**config.mk**
```make
export PLATFORM = ihp-sg13g2
export DESIGN_NAME = i2s_src
export DESIGN_NICKNAME = d
export VERILOG_FILES = /design/src/rtl/i2s_src.sv
export SDC_FILE = /design/constraint.sdc
export NUM_CORES = 1
export LEC_CHECK = 0
export CORE_MARGIN = 30
export CORE_UTILIZATION = 45
export DETAILED_ROUTE_END_ITERATION = 16
export DONT_BUFFER_PORTS = 1
export HOLD_SLACK_MARGIN = 0.15
export PLACE_DENSITY = 0.59
export SLEW_MARGIN = 20
export SYNTH_ARGS = -nofsm -noshare
export SYNTH_HDL_FRONTEND = slang
export SYNTH_SLANG_ARGS = --single-unit
```
**constraint.sdc**
```tcl
create_clock -name clk_i -period 1.4 [get_ports clk_i]
set_input_delay 0.07 -clock clk_i [delete_from_list [all_inputs] [get_ports clk_i]]
set_output_delay 0.07 -clock clk_i [all_outputs]
set_load 0.01 [all_outputs]
```
**src/rtl/i2s_src.sv**
```systemverilog
// i2s_src: I2S serial-clock / word-select generator with a 2-entry stereo
// sample FIFO. Each frame start pops one stereo pair onto l_data_o/r_data_o
// for the downstream transmitter. When the FIFO is empty at a frame start,
// the outputs are zeroed and an underrun pulse is raised.
// Optional feature macro: I2S_SRC_UNDERRUN_CNT_EN adds a saturating 16-bit
// underrun counter on port underrun_cnt_o.
module i2s_src #(
    parameter int AUDIO_DW = 8,
    parameter int CLK_DIV  = 2,
    parameter int SLOT_W   = 16
) (
    input  logic                clk_i,
    input  logic                rst_ni,
    input  logic                en_i,
    input  logic [AUDIO_DW-1:0] s_l_data_i,
    input  logic [AUDIO_DW-1:0] s_r_data_i,
    input  logic                s_valid_i,
    output logic                s_ready_o,
    output logic                sck_o,
    output logic                ws_o,
    output logic [AUDIO_DW-1:0] l_data_o,
    output logic [AUDIO_DW-1:0] r_data_o,
    output logic                underrun_o
`ifdef I2S_SRC_UNDERRUN_CNT_EN
    ,
    output logic [15:0]         underrun_cnt_o
`endif
);

    localparam int DIV_W = (CLK_DIV > 1) ? $clog2(CLK_DIV) : 1;
    localparam int BIT_W = $clog2(2 * SLOT_W);
    localparam logic [DIV_W-1:0] DIV_LAST = DIV_W'(CLK_DIV - 1);
    localparam logic [BIT_W-1:0] BIT_LAST = BIT_W'(2 * SLOT_W - 1);
    localparam logic [BIT_W-1:0] WS_FIRST = BIT_W'(SLOT_W);

    // Serial clock timing state
    logic [DIV_W-1:0] div_q, div_d;
    logic             sck_q, sck_d;
    logic             ws_q, ws_d;
    logic [BIT_W-1:0] bit_q, bit_d;

    // FIFO control and output state
    logic [1:0]          cnt_q, cnt_d;
    logic                wr_ptr_q, wr_ptr_d;
    logic                rd_ptr_q, rd_ptr_d;
    logic [AUDIO_DW-1:0] l_q, l_d;
    logic [AUDIO_DW-1:0] r_q, r_d;
    logic                und_q, und_d;

    // FIFO storage; contents are only meaningful where cnt_q says so
    logic [AUDIO_DW-1:0] mem_l_q [2];
    logic [AUDIO_DW-1:0] mem_r_q [2];

    logic             div_wrap;
    logic             sck_fall;
    logic             frame_start;
    logic             push;
    logic             pop;
    logic [BIT_W-1:0] bit_inc;

    // Event decode: divider wrap, sck falling edge, frame start, FIFO handshake
    always_comb begin
        div_wrap    = en_i && (div_q == DIV_LAST);
        sck_fall    = div_wrap && sck_q;
        frame_start = sck_fall && (bit_q == BIT_LAST);
        push        = s_valid_i && !cnt_q[1];
        pop         = frame_start && (cnt_q != 2'd0);
        bit_inc     = (bit_q == BIT_LAST) ? '0 : bit_q + BIT_W'(1);
    end

    // Next-state for divider, sck, bit counter and ws; disable parks everything
    // so that the first sck falling edge after enable is a frame start
    always_comb begin
        div_d = div_q;
        sck_d = sck_q;
        bit_d = bit_q;
        ws_d  = ws_q;
        if (!en_i) begin
            div_d = '0;
            sck_d = 1'b0;
            bit_d = BIT_LAST;
            ws_d  = 1'b1;
        end else begin
            div_d = div_wrap ? '0 : div_q + DIV_W'(1);
            if (div_wrap) begin
                sck_d = ~sck_q;
            end
            if (sck_fall) begin
                bit_d = bit_inc;
                ws_d  = (bit_inc >= WS_FIRST);
            end
        end
    end

    // Next-state for FIFO occupancy, pointers and the held output samples
    always_comb begin
        cnt_d    = cnt_q;
        wr_ptr_d = wr_ptr_q;
        rd_ptr_d = rd_ptr_q;
        l_d      = l_q;
        r_d      = r_q;
        und_d    = 1'b0;
        case ({push, pop})
            2'b10:   cnt_d = cnt_q + 2'd1;
            2'b01:   cnt_d = cnt_q - 2'd1;
            default: cnt_d = cnt_q;
        endcase
        if (push) begin
            wr_ptr_d = ~wr_ptr_q;
        end
        if (pop) begin
            rd_ptr_d = ~rd_ptr_q;
        end
        if (frame_start) begin
            if (cnt_q != 2'd0) begin
                l_d = mem_l_q[rd_ptr_q];
                r_d = mem_r_q[rd_ptr_q];
            end else begin
                l_d   = '0;
                r_d   = '0;
                und_d = 1'b1;
            end
        end
    end

    // Timing state registers
    always_ff @(posedge clk_i or negedge rst_ni) begin
        if (!rst_ni) begin
            div_q <= '0;
            sck_q <= 1'b0;
            bit_q <= BIT_LAST;
            ws_q  <= 1'b1;
        end else begin
            div_q <= div_d;
            sck_q <= sck_d;
            bit_q <= bit_d;
            ws_q  <= ws_d;
        end
    end

    // FIFO control and output registers; reset discards any queued frames
    always_ff @(posedge clk_i or negedge rst_ni) begin
        if (!rst_ni) begin
            cnt_q    <= 2'd0;
            wr_ptr_q <= 1'b0;
            rd_ptr_q <= 1'b0;
            l_q      <= '0;
            r_q      <= '0;
            und_q    <= 1'b0;
        end else begin
            cnt_q    <= cnt_d;
            wr_ptr_q <= wr_ptr_d;
            rd_ptr_q <= rd_ptr_d;
            l_q      <= l_d;
            r_q      <= r_d;
            und_q    <= und_d;
        end
    end

    // FIFO storage write on an accepted push
    always_ff @(posedge clk_i) begin
        if (push) begin
            mem_l_q[wr_ptr_q] <= s_l_data_i;
            mem_r_q[wr_ptr_q] <= s_r_data_i;
        end
    end

`ifdef I2S_SRC_UNDERRUN_CNT_EN
    logic [15:0] ucnt_q, ucnt_d;

    // Saturating underrun counter, advanced on the same edge that raises the pulse
    always_comb begin
        ucnt_d = ucnt_q;
        if (frame_start && (cnt_q == 2'd0) && (ucnt_q != 16'hFFFF)) begin
            ucnt_d = ucnt_q + 16'd1;
        end
    end

    // Underrun counter register, cleared only by reset
    always_ff @(posedge clk_i or negedge rst_ni) begin
        if (!rst_ni) begin
            ucnt_q <= 16'd0;
        end else begin
            ucnt_q <= ucnt_d;
        end
    end

    assign underrun_cnt_o = ucnt_q;
`endif

    assign s_ready_o  = !cnt_q[1];
    assign sck_o      = sck_q;
    assign ws_o       = ws_q;
    assign l_data_o   = l_q;
    assign r_data_o   = r_q;
    assign underrun_o = und_q;

endmodule

```
==> out/results.txt, run 1 <==
status -> finished with violations
violated checks -> fanout limit
Worst-path clk slew -> 0.03 ns
origin of the worst setup path -> div_q
post-route ant nets -> 0
initial DRC count -> 54
Vias/cell -> 5.64
first-pass GRT wire length -> 11700 µm
core area -> 0.0100 mm²
Starting Density -> 46.9%
Total Routing Usage GR -> 4.25%
TritonRoute pass-1 iters -> 4
dpl hpwl -> 5440 µm
startpoint types -> register
n_diodes -> 0
Die Area -> 0.0263 mm²
routed wire length -> 7770 µm
tap cells -> 0
Final Max Tran Viols -> 0
Crit Path Category -> reg -> reg
Clock Path Buffers -> 2
compound-cell area share of the yosys netlist -> 8.52%
# port buffers -> 0
Hold Crit Class -> in -> reg
r2r setup slk -> 0.23 ns
Layout area overhead -> 21.7%
DIE HEIGHT -> 162 µm
vias in the first global route -> 1764
mux contribution to synthesized area -> 12.8%
Worst Setup EP -> l_data_o[3]
clock latency on the worst-skew pair -> 0.33 ns
share of layout cells above drive strength 1 -> 8.53%
max-fanout violation count -> 1
CTS Root Cell -> buf_4
setup tns final -> 0 ns
nets@finish -> 311
Metal3 routed WL -> 3500 µm
TritonCTS clock tree -> built
fin crit share -> 83.6%
Rel. slew slack -> 89.1%
worst r2r dst -> l_data_o[3]
Final Skew -> 0.00307 ns
Sink Count -> 60
critical path peak fanout -> 8
PD cells -> 1030 mW/mm²
DR vias -> 1653
global placement routability congestion -> 0.509
GR Overflow Total -> 0
H-tree levels -> 4
routed len/inst -> 26.5 µm
RSZ-0062 raised after global routing -> no
Worst-Margin Slew -> 0.274 ns
Leakage -> 303 nW
Syn Area/Cell -> 22.3 µm²
unique cell type count in the Yosys netlist -> 25
largest net degree at the start of global routing -> 29
WHS -> 0.246 ns
setup violators final -> 0
die width -> 162 µm
reg2reg path depth -> 6
total CTS buffers -> 17
initial antenna violation count -> 0
Synth Register Bits -> 60
Layout fillers -> 532
number of post-CTS setup repair buffers -> 0
FMAX -> 855 MHz
largest family of logic cells by synthesized area -> multiplexers
wl on Metal2 -> 4260 µm
Simple-Gate Fraction of Synth Area -> 11.1%
Max-Cap Viols -> 0
FP Rows -> 26
Final Hold Fails -> 0
critical path capture point type -> register
CP arrival -> 1.38 ns
Synth Cell Area -> 0.00469 mm²
ys flop type -> dfrbpq_1
min cycle time layout -> 1.17 ns
I/O pin cnt -> 40
R2R Path Start -> div_q
# DRC -> 0
Ys Warns -> 1
Cells after Synth -> 210
post-synthesis sequential area ratio -> 62.7%
Max VDD drop -> 7.80 mV
XOR/XNOR Fraction of Synth Area -> 1.55%
Crit path required time -> 1.61 ns
wire length on Metal4 -> 11 µm
[registers in the layout, indices dropped and copies added, names as in the netlist]
signal,count
bit_q,4
cnt_q,2
mem_r_q,16
ws_o,1
rd_ptr_q,1
sck_o,1
wr_ptr_q,1
div_q,1
underrun_o,1
r_data_o,8
mem_l_q,16
l_data_o,8
[synthesized netlist by cell type (2+ instances only)]
library cell  instances  area share, %
o21ai_1               3           0.58
nand2b_1              2           0.39
buf_2                 3           0.58
nor2_1                8            1.2
a21o_1               16            4.3
nor3_1               18            3.5
mux2_1               33             13
nor2b_1              19            3.7
xor2_1                2           0.62
nand2_1               5           0.77
buf_1                 5           0.77
a21oi_1              17            3.3
xnor2_1               3           0.93
buf_4                 3           0.93
inv_1                 3           0.35
dfrbpq_1             60             63
and2_1                2           0.39
[worst max-delay path, stage by stage (launching register included)]
cell	delay (ns)
dfrbpq_1	0.21
nand3b_1	0.11
or4_1	0.29
buf_4	0.13
buf_1	0.11
nor3_1	0.11
a21o_1	0.10
[cell families after synthesis]
kind of cell              count (synthesis)
and+or+nand+nor                          59
DFF                                      60
xor gates and xnor gates                  5
buffers and inverters                    15
other                                     1
AOI/OAI and AO/OA                        37
muxes                                    33
[report_power, final]
part / switching (W) / total, W / internal (W)
sequential: 0.000342 / 0.00366 / 0.00332
combinational: 0.000315 / 0.000866 / 0.000550
clock: 0.000477 / 0.00134 / 0.000868
[layout make-up]
cell class	count	area [µm²]	area share [%]
Clock buffer	17	392	6.87
Clock inverter	4	21.8	0.382
Inverter	3	16.3	0.286
Multi-Input combinational cell	134	1590	27.9
Sequential cell	60	2940	51.5
Tie cell	32	232	4.07
Timing Repair Buffer	43	508	8.91
[layout by cell type (no fill, tap or decap), types with 2 or more instances in the layout]
cell / Yosys / routed
and2_1: 2 / 2
dlygate4sd3_1: 0 / 19
dfrbpq_1: 60 / 60
o21ai_1: 3 / 3
nor2_1: 8 / 8
a21oi_1: 17 / 17
tiehi: 1 / 32
nor3_1: 18 / 18
xnor2_1: 3 / 3
nand2_1: 5 / 5
nand2b_1: 2 / 2
buf_1: 5 / 17
buf_8: 1 / 16
a21o_1: 16 / 16
buf_2: 3 / 5
nor2b_1: 19 / 19
buf_4: 3 / 3
xor2_1: 2 / 2
inv_1: 3 / 7
mux2_1: 33 / 33
[metal layers]
layer   part of all wire, %  track usage [%]  vias up
Metal2                   55             10.2      737
Metal3                   45             7.13        8
Metal5                    0                0        -
Metal4                 0.14                0        0
Metal1                    -                -      908
[stage by stage]
| stage | power [W] | util [%] | std cells | worst slack (ns) | cell area (µm²) |
|---|---|---|---|---|---|
| after CTS | 0.00594 | 56.7 | 288 | 0.214 | 5670 |
| final | 0.00587 | 57.0 | 293 | 0.230 | 5700 |
| after detailed placement | 0.00453 | 49.4 | 248 | 0.222 | 4940 |
| after global routing | 0.00616 | 57.0 | 293 | 0.135 | 5700 |
| after floorplan | 0.00428 | - | 241 | 0.288 | 4910 |
| after global placement | 0.00453 | 49.4 | 248 | 0.278 | 4940 |
[worst min path at each step]
stage,endpoint,slack (ns),cells past startpoint,start
after detailed placement,cnt_q[1],0.18,2,s_valid_i
after CTS,mem_l_q[0][2],0.23,2,s_l_data_i[2]
after global routing,mem_r_q[0][1],0.22,2,s_r_data_i[1]
after floorplan,bit_q[0],0.17,0,rst_ni
after global placement,cnt_q[1],0.18,2,s_valid_i
final,mem_l_q[0][2],0.25,2,s_l_data_i[2]
[timing repair]
action	in CTS	in global routing
hold endpoints to repair	72	0
hold buffers	19	0
gates resized for setup	0	0
(Power assumes the default switching activity.)
==> run 2: changes to the inputs <==
==> constraint.sdc (replaced) <==
create_clock -name clk_i -period 1.2 [get_ports clk_i]
set_input_delay 0.06 -clock clk_i [delete_from_list [all_inputs] [get_ports clk_i]]
set_output_delay 0.06 -clock clk_i [all_outputs]
set_load 0.01 [all_outputs]
==> run 2 against run 1 <==
  * The flow still finishes with violations (fanout limit)
  * Core utilization grew 0.11 points
  * Sequential power grew 16%
  * Global-route usage is essentially flat
  * First-iteration DRC count grew 19%
  * Sequential cell count is the same
  * Final cell count grew 0.34%
  * Critical path depth is the same
  * Combinational power grew 19%
  * Worst setup slack lost 0.14 ns
  * Count of clock-buffer cells in the layout is the same
  * Sequential share of layout area shrank 0.098 points
  * Critical path type unchanged
==> out/results.txt, run 2 (synthesis results as in run 1) <==
initial antenna violation count -> 0 (unchanged)
PD cells -> 1200 mW/mm² (+17%)
n_diodes -> 0 (unchanged)
CP Cell Sequence -> nand3b_1 -> or4_1 -> buf_4 -> buf_1 -> nor3_1 -> a21o_1
Starting Density -> 46.9% (unchanged)
Final Skew -> 0.00392 ns (+0.000843 ns)
# port buffers -> 0 (unchanged)
Max VDD drop -> 7.16 mV (-8.2%)
Final Max Tran Viols -> 0 (unchanged)
CP arrival -> 1.33 ns (-0.05 ns)
TritonRoute pass-1 iters -> 4 (unchanged)
DIE HEIGHT -> 162 µm (unchanged)
Rel. slew slack -> 91.0% (+1.9 points)
Worst Min Path Start -> s_l_data_i[4]
FMAX -> 898 MHz (+5.0%)
fin crit share -> 92.8% (+9.3 points)
CTS Root Cell -> buf_4
Hold Crit Class -> in -> reg
most common cell after layout, fill and taps aside -> dfrbpq_1
setup violators final -> 0 (unchanged)
core area -> 0.0100 mm² (unchanged)
nets@finish -> 312 (+0.32%)
H-tree levels -> 4 (unchanged)
dpl hpwl -> 5520 µm (+1.5%)
slowest CP cell -> or4_1
reg2reg path depth -> 6 (unchanged)
Crit Path Category -> reg -> reg
number of post-CTS setup repair buffers -> 0 (unchanged)
Crit path required time -> 1.42 ns (-0.19 ns)
Core Util, Final -> 57.1% (+0.11 points)
Clock Path Buffers -> 2 (unchanged)
Metal3 global-route usage -> 7.19% (+0.067 points)
final setup margin -> 0.0858 ns (-0.144 ns)
post-route ant nets -> 0 (unchanged)
max-fanout violation count -> 1 (unchanged)
share of layout cells above drive strength 1 -> 8.16% (-0.37 points)
total CTS buffers -> 17 (unchanged)
Tot Pwr -> 0.00687 W (+17%)
RSZ-0062 raised after global routing -> no
Sink Count -> 60 (unchanged)
violated checks -> fanout limit
r2r setup slk -> 0.09 ns (-0.14 ns)
routed len/inst -> 26.4 µm (-0.51%)
Leakage -> 305 nW (+0.66%)
Setup Slack @ Placement -> 0.0660 ns (-0.156 ns)
largest net degree at the start of global routing -> 29 (unchanged)
R2R Path Start -> div_q
min cycle time layout -> 1.11 ns (-0.0561 ns)
Layout fillers -> 528 (-0.75%)
Metal4 Use GR -> 0% (unchanged)
tap cells -> 0 (unchanged)
status -> finished with violations
critical path peak fanout -> 7 (-1)
vias in the first global route -> 1774 (+0.57%)
first-pass GRT wire length -> 11900 µm (+1.9%)
TritonCTS clock tree -> built
die width -> 162 µm (unchanged)
hold path endpoint -> mem_l_q[0][4]
DR vias -> 1625 (-1.7%)
CP Buf/Inv Count -> 2 (unchanged)
most frequent cells in the layout -> dfrbpq_1, mux2_1, tiehi
Vias/cell -> 5.53 (-2.0%)
Total Routing Usage GR -> 4.26% (+0.015 points)
critical path capture point type -> register
Max-Cap Viols -> 0 (unchanged)
worst r2r dst -> l_data_o[0]
GRT Metal2 Usage -> 10.1% (-0.017 points)
WHS -> 0.233 ns (-0.0128 ns)
Final Hold Fails -> 0 (unchanged)
largest registers -> mem_l_q x16, mem_r_q x16
Worst-Margin Slew -> 0.227 ns (-0.0474 ns)
Worst-path clk slew -> 0.03 ns (about the same)
global placement routability congestion -> 0.508 (-0.22%)
I/O pin cnt -> 40 (unchanged)
Layout area overhead -> 21.9%
routed wire length -> 7760 µm (-0.17%)
clock latency on the worst-skew pair -> 0.33 ns (about the same)
worst hold stages -> 2 (unchanged)
FP Rows -> 26 (unchanged)
# DRC -> 0 (unchanged)
GR Overflow Total -> 0 (unchanged)
global routing's busiest layer -> Metal2
Die Area -> 0.0263 mm² (unchanged)
CP delay by family, top -> simple AND/OR/NAND/NOR gates
startpoint types -> register
initial DRC count -> 64 (+19%)
setup tns final -> 0 ns (unchanged)
Slowest Stage Delay on Critical Path -> 0.23 ns (-0.06 ns)
[run 2: changes by cell type in the layout (fill, tap and decap cells not counted)]
| cell | delta |
|---|---|
| nor3_2 | +1 |
| buf_1 | +3 |
| buf_2 | -2 |
| nor3_1 | -1 |
[run 2: routing by layer]
layer / routed length [µm] / share of wire, %
Metal5: 0 / 0
Metal2: 4030 / 52
Metal3: 3710 / 48
Metal4: 21 / 0.27
[run 2: layout make-up]
cell class | count | area, µm² | share of cell area (%)
clock inverters | 4 | 21.8 | 0.381
flip-flops and latches | 60 | 2940 | 51.4
multi-input cells | 134 | 1600 | 28.0
inverters | 3 | 16.3 | 0.286
repair buffers | 44 | 512 | 8.96
tie cells | 32 | 232 | 4.06
clock buffers | 17 | 392 | 6.86
[run 2: worst max path at each step]
stage	end	from	depth (start not counted)	slack (ns)
global route	r_data_o[6]	div_q	6	0.007
global placement	r_data_o[4]	div_q	6	0.11
floorplan	cnt_q[0]	sck_o	6	0.09
detailed placement	r_data_o[6]	div_q	6	0.07
finish	l_data_o[0]	div_q	6	0.09
CTS	r_data_o[6]	div_q	6	0.05
[run 2: worst reg2reg max path, stage by stage (launching register included)]
cell	delay, ns
dfrbpq_1	0.21
nand3b_1	0.11
or4_1	0.23
buf_4	0.10
buf_1	0.13
nor3_1	0.13
a21o_1	0.09
[run 2: stage by stage]
step	cell area [µm²]	std cells
after floorplan	4910	241
after global placement	4950	250
after detailed placement	4950	250
after CTS	5680	290
after global routing	5710	294
final	5710	294
[run 2: repair_timing]
| action | 4_1_cts | 5_1_grt |
|---|---|---|
| endpoints found under the setup margin | 0 | 4 |
| hold buffers | 19 | 0 |
| endpoints found under the hold margin | 74 | 0 |
| gates resized for setup | 0 | 2 |
[run 2: report_power, final]
group          switching [W]  internal [W]
sequential          0.000391       0.00387
combinational       0.000385      0.000641
clock               0.000565       0.00101
total                0.00134       0.00553
==> run 3: changes to the inputs <==
==> constraint.sdc (replaced) <==
create_clock -name clk_i -period 1.3 [get_ports clk_i]
set_input_delay 0.065 -clock clk_i [delete_from_list [all_inputs] [get_ports clk_i]]
set_output_delay 0.065 -clock clk_i [all_outputs]
set_load 0.01 [all_outputs]
==> run 3 against run 2 <==
  * The flow still finishes with violations (fanout limit)
  * Worst hold slack barely moved
  * Count of clock-buffer cells in the layout is the same
  * Cell area shrank 0.16%
  * Fmax shrank 4.1%
  * Final cell count rose by 0.68%
  * Clock skew up 0.0088 ns
  * Total power is 7.8% lower
  * Non-clock buffer count rose by 2
  * Critical endpoint unchanged
  * Largest cell class unchanged
==> out/results.txt, run 3 (synthesis results as in run 1) <==
Final Skew -> 0.0127 ns (+0.00876 ns)
Worst-path clk slew -> 0.03 ns (about the same)
Max VDD drop -> 7.99 mV (+12%)
most common cell after layout, fill and taps aside -> dfrbpq_1
Crit path required time -> 1.52 ns (+0.10 ns)
dpl hpwl -> 5680 µm (+2.8%)
RSZ-0062 raised after global routing -> no
post-route ant nets -> 0 (unchanged)
TritonRoute pass-1 iters -> 4 (unchanged)
routed len/inst -> 25.9 µm (-2.0%)
share of layout cells above drive strength 1 -> 6.76% (-1.4 points)
area of the multi-input gates -> 0.00159 mm² (-0.45%)
CP Cell Sequence -> nand3b_1 -> or4_1 -> buf_2 -> buf_1 -> nor3_1 -> a21o_1
Layout fillers -> 524 (-0.76%)
Final Hold Fails -> 0 (unchanged)
initial DRC count -> 63 (-1.6%)
R2R Path Start -> div_q
first-pass GRT wire length -> 11800 µm (-0.42%)
Starting Density -> 46.9% (unchanged)
CP delay by family, top -> simple AND/OR/NAND/NOR gates
critical path capture point type -> register
DIE HEIGHT -> 162 µm (unchanged)
GRT Metal2 Usage -> 9.95% (-0.19 points)
FMAX -> 861 MHz (-4.1%)
FF+latch area -> 0.00294 mm² (unchanged)
Metal4 Use GR -> 0% (unchanged)
PD cells -> 1110 mW/mm² (-7.6%)
routed wire length -> 7660 µm (-1.3%)
die width -> 162 µm (unchanged)
total CTS buffers -> 17 (unchanged)
Die Area -> 0.0263 mm² (unchanged)
global placement routability congestion -> 0.512 (+0.67%)
min cycle time layout -> 1.16 ns (+0.0480 ns)
Worst Min Path Start -> s_l_data_i[3]
critical path peak fanout -> 7 (unchanged)
most frequent cells in the layout -> dfrbpq_1, mux2_1, tiehi
clock latency on the worst-skew pair -> 0.34 ns (about the same)
CP Buf/Inv Count -> 2 (unchanged)
global routing's busiest layer -> Metal2
Rel. slew slack -> 90.1% (-0.81 points)
largest net degree at the start of global routing -> 29 (unchanged)
Max-Cap Viols -> 0 (unchanged)
Final Max Tran Viols -> 0 (unchanged)
# port buffers -> 0 (unchanged)
Worst-Margin Slew -> 0.247 ns (+0.0204 ns)
CP arrival -> 1.38 ns (+0.05 ns)
GR Overflow Total -> 0 (unchanged)
Clock Path Buffers -> 2 (unchanged)
violated checks -> fanout limit
setup violators final -> 0 (unchanged)
Hold Crit Class -> in -> reg
Total Routing Usage GR -> 4.24% (-0.023 points)
FP Rows -> 26 (unchanged)
initial antenna violation count -> 0 (unchanged)
Layout area overhead -> 21.7%
core area -> 0.0100 mm² (unchanged)
# DRC -> 0 (unchanged)
DR vias -> 1652 (+1.7%)
number of post-CTS setup repair buffers -> 0 (unchanged)
nets@finish -> 314 (+0.64%)
Slowest Stage Delay on Critical Path -> 0.23 ns (about the same)
Sink Count -> 60 (unchanged)
setup tns final -> 0 ns (unchanged)
origin of the worst setup path -> div_q
H-tree levels -> 4 (unchanged)
Leakage -> 306 nW (+0.41%)
vias in the first global route -> 1815 (+2.3%)
CTS Root Cell -> buf_4
TritonCTS clock tree -> built
status -> finished with violations
startpoint types -> register
largest registers -> mem_l_q x16, mem_r_q x16
WHS -> 0.234 ns (+0.000383 ns)
Crit Path Category -> reg -> reg
tap cells -> 0 (unchanged)
Vias/cell -> 5.58 (+0.97%)
I/O pin cnt -> 40 (unchanged)
slowest CP cell -> or4_1
n_diodes -> 0 (unchanged)
max-fanout violation count -> 1 (unchanged)
fin crit share -> 89.4% (-3.5 points)
Metal3 global-route usage -> 7.26% (+0.067 points)
## run 3: worst paths after layout
path                                 end  slack (ns)  cells after the start
min in group asynchronous     underrun_o        0.33                      2
max in group asynchronous    l_data_o[3]        0.42                      4
hold / removal             mem_l_q[0][3]        0.23                      2
hold reg to reg                    div_q        0.29                      1
setup reg to reg             l_data_o[0]        0.14                      6
setup / recovery             l_data_o[0]        0.14                      6
## run 3: layout make-up
| class | count | share of cell area [%] |
|---|---|---|
| repair buffers | 46 | 8.94 |
| clock inverters | 4 | 0.382 |
| inverters | 3 | 0.286 |
| tie cells | 32 | 4.07 |
| flip-flops and latches | 60 | 51.5 |
| multi-input cells | 134 | 27.9 |
| clock buffers | 17 | 6.87 |
## run 3: metal layers
layer / up-vias / part of all wire (%) / wire [µm]
Metal1: 912 / - / -
Metal2: 736 / 53 / 4020
Metal3: 4 / 47 / 3600
Metal4: 0 / 0.38 / 29
Metal5: - / 0 / 0
## run 3: what timing repair did
action,in CTS,in global routing
gates resized for setup,0,1
endpoints found under the setup margin,0,2
hold buffers,19,0
hold endpoints to repair,73,0
## run 3: where the power goes
group	total, W	switching (W)	internal (W)
logic	0.000935	0.000345	0.000590
registers	0.00395	0.000375	0.00358
clock network	0.00145	0.000514	0.000935
## run 3: through the flow
stage / util (%) / cells / setup WS [ns] / instance area, µm² / power [W]
2_1_floorplan: - / 241 / 0.188 / 4910 / 0.00460
3_3_place_gp: 49.4 / 251 / 0.190 / 4940 / 0.00487
3_5_place_dp: 49.4 / 251 / 0.154 / 4940 / 0.00490
4_1_cts: 56.7 / 291 / 0.131 / 5670 / 0.00642
5_1_grt: 57.0 / 296 / 0.0140 / 5700 / 0.00664
6_report: 57.0 / 296 / 0.138 / 5700 / 0.00633
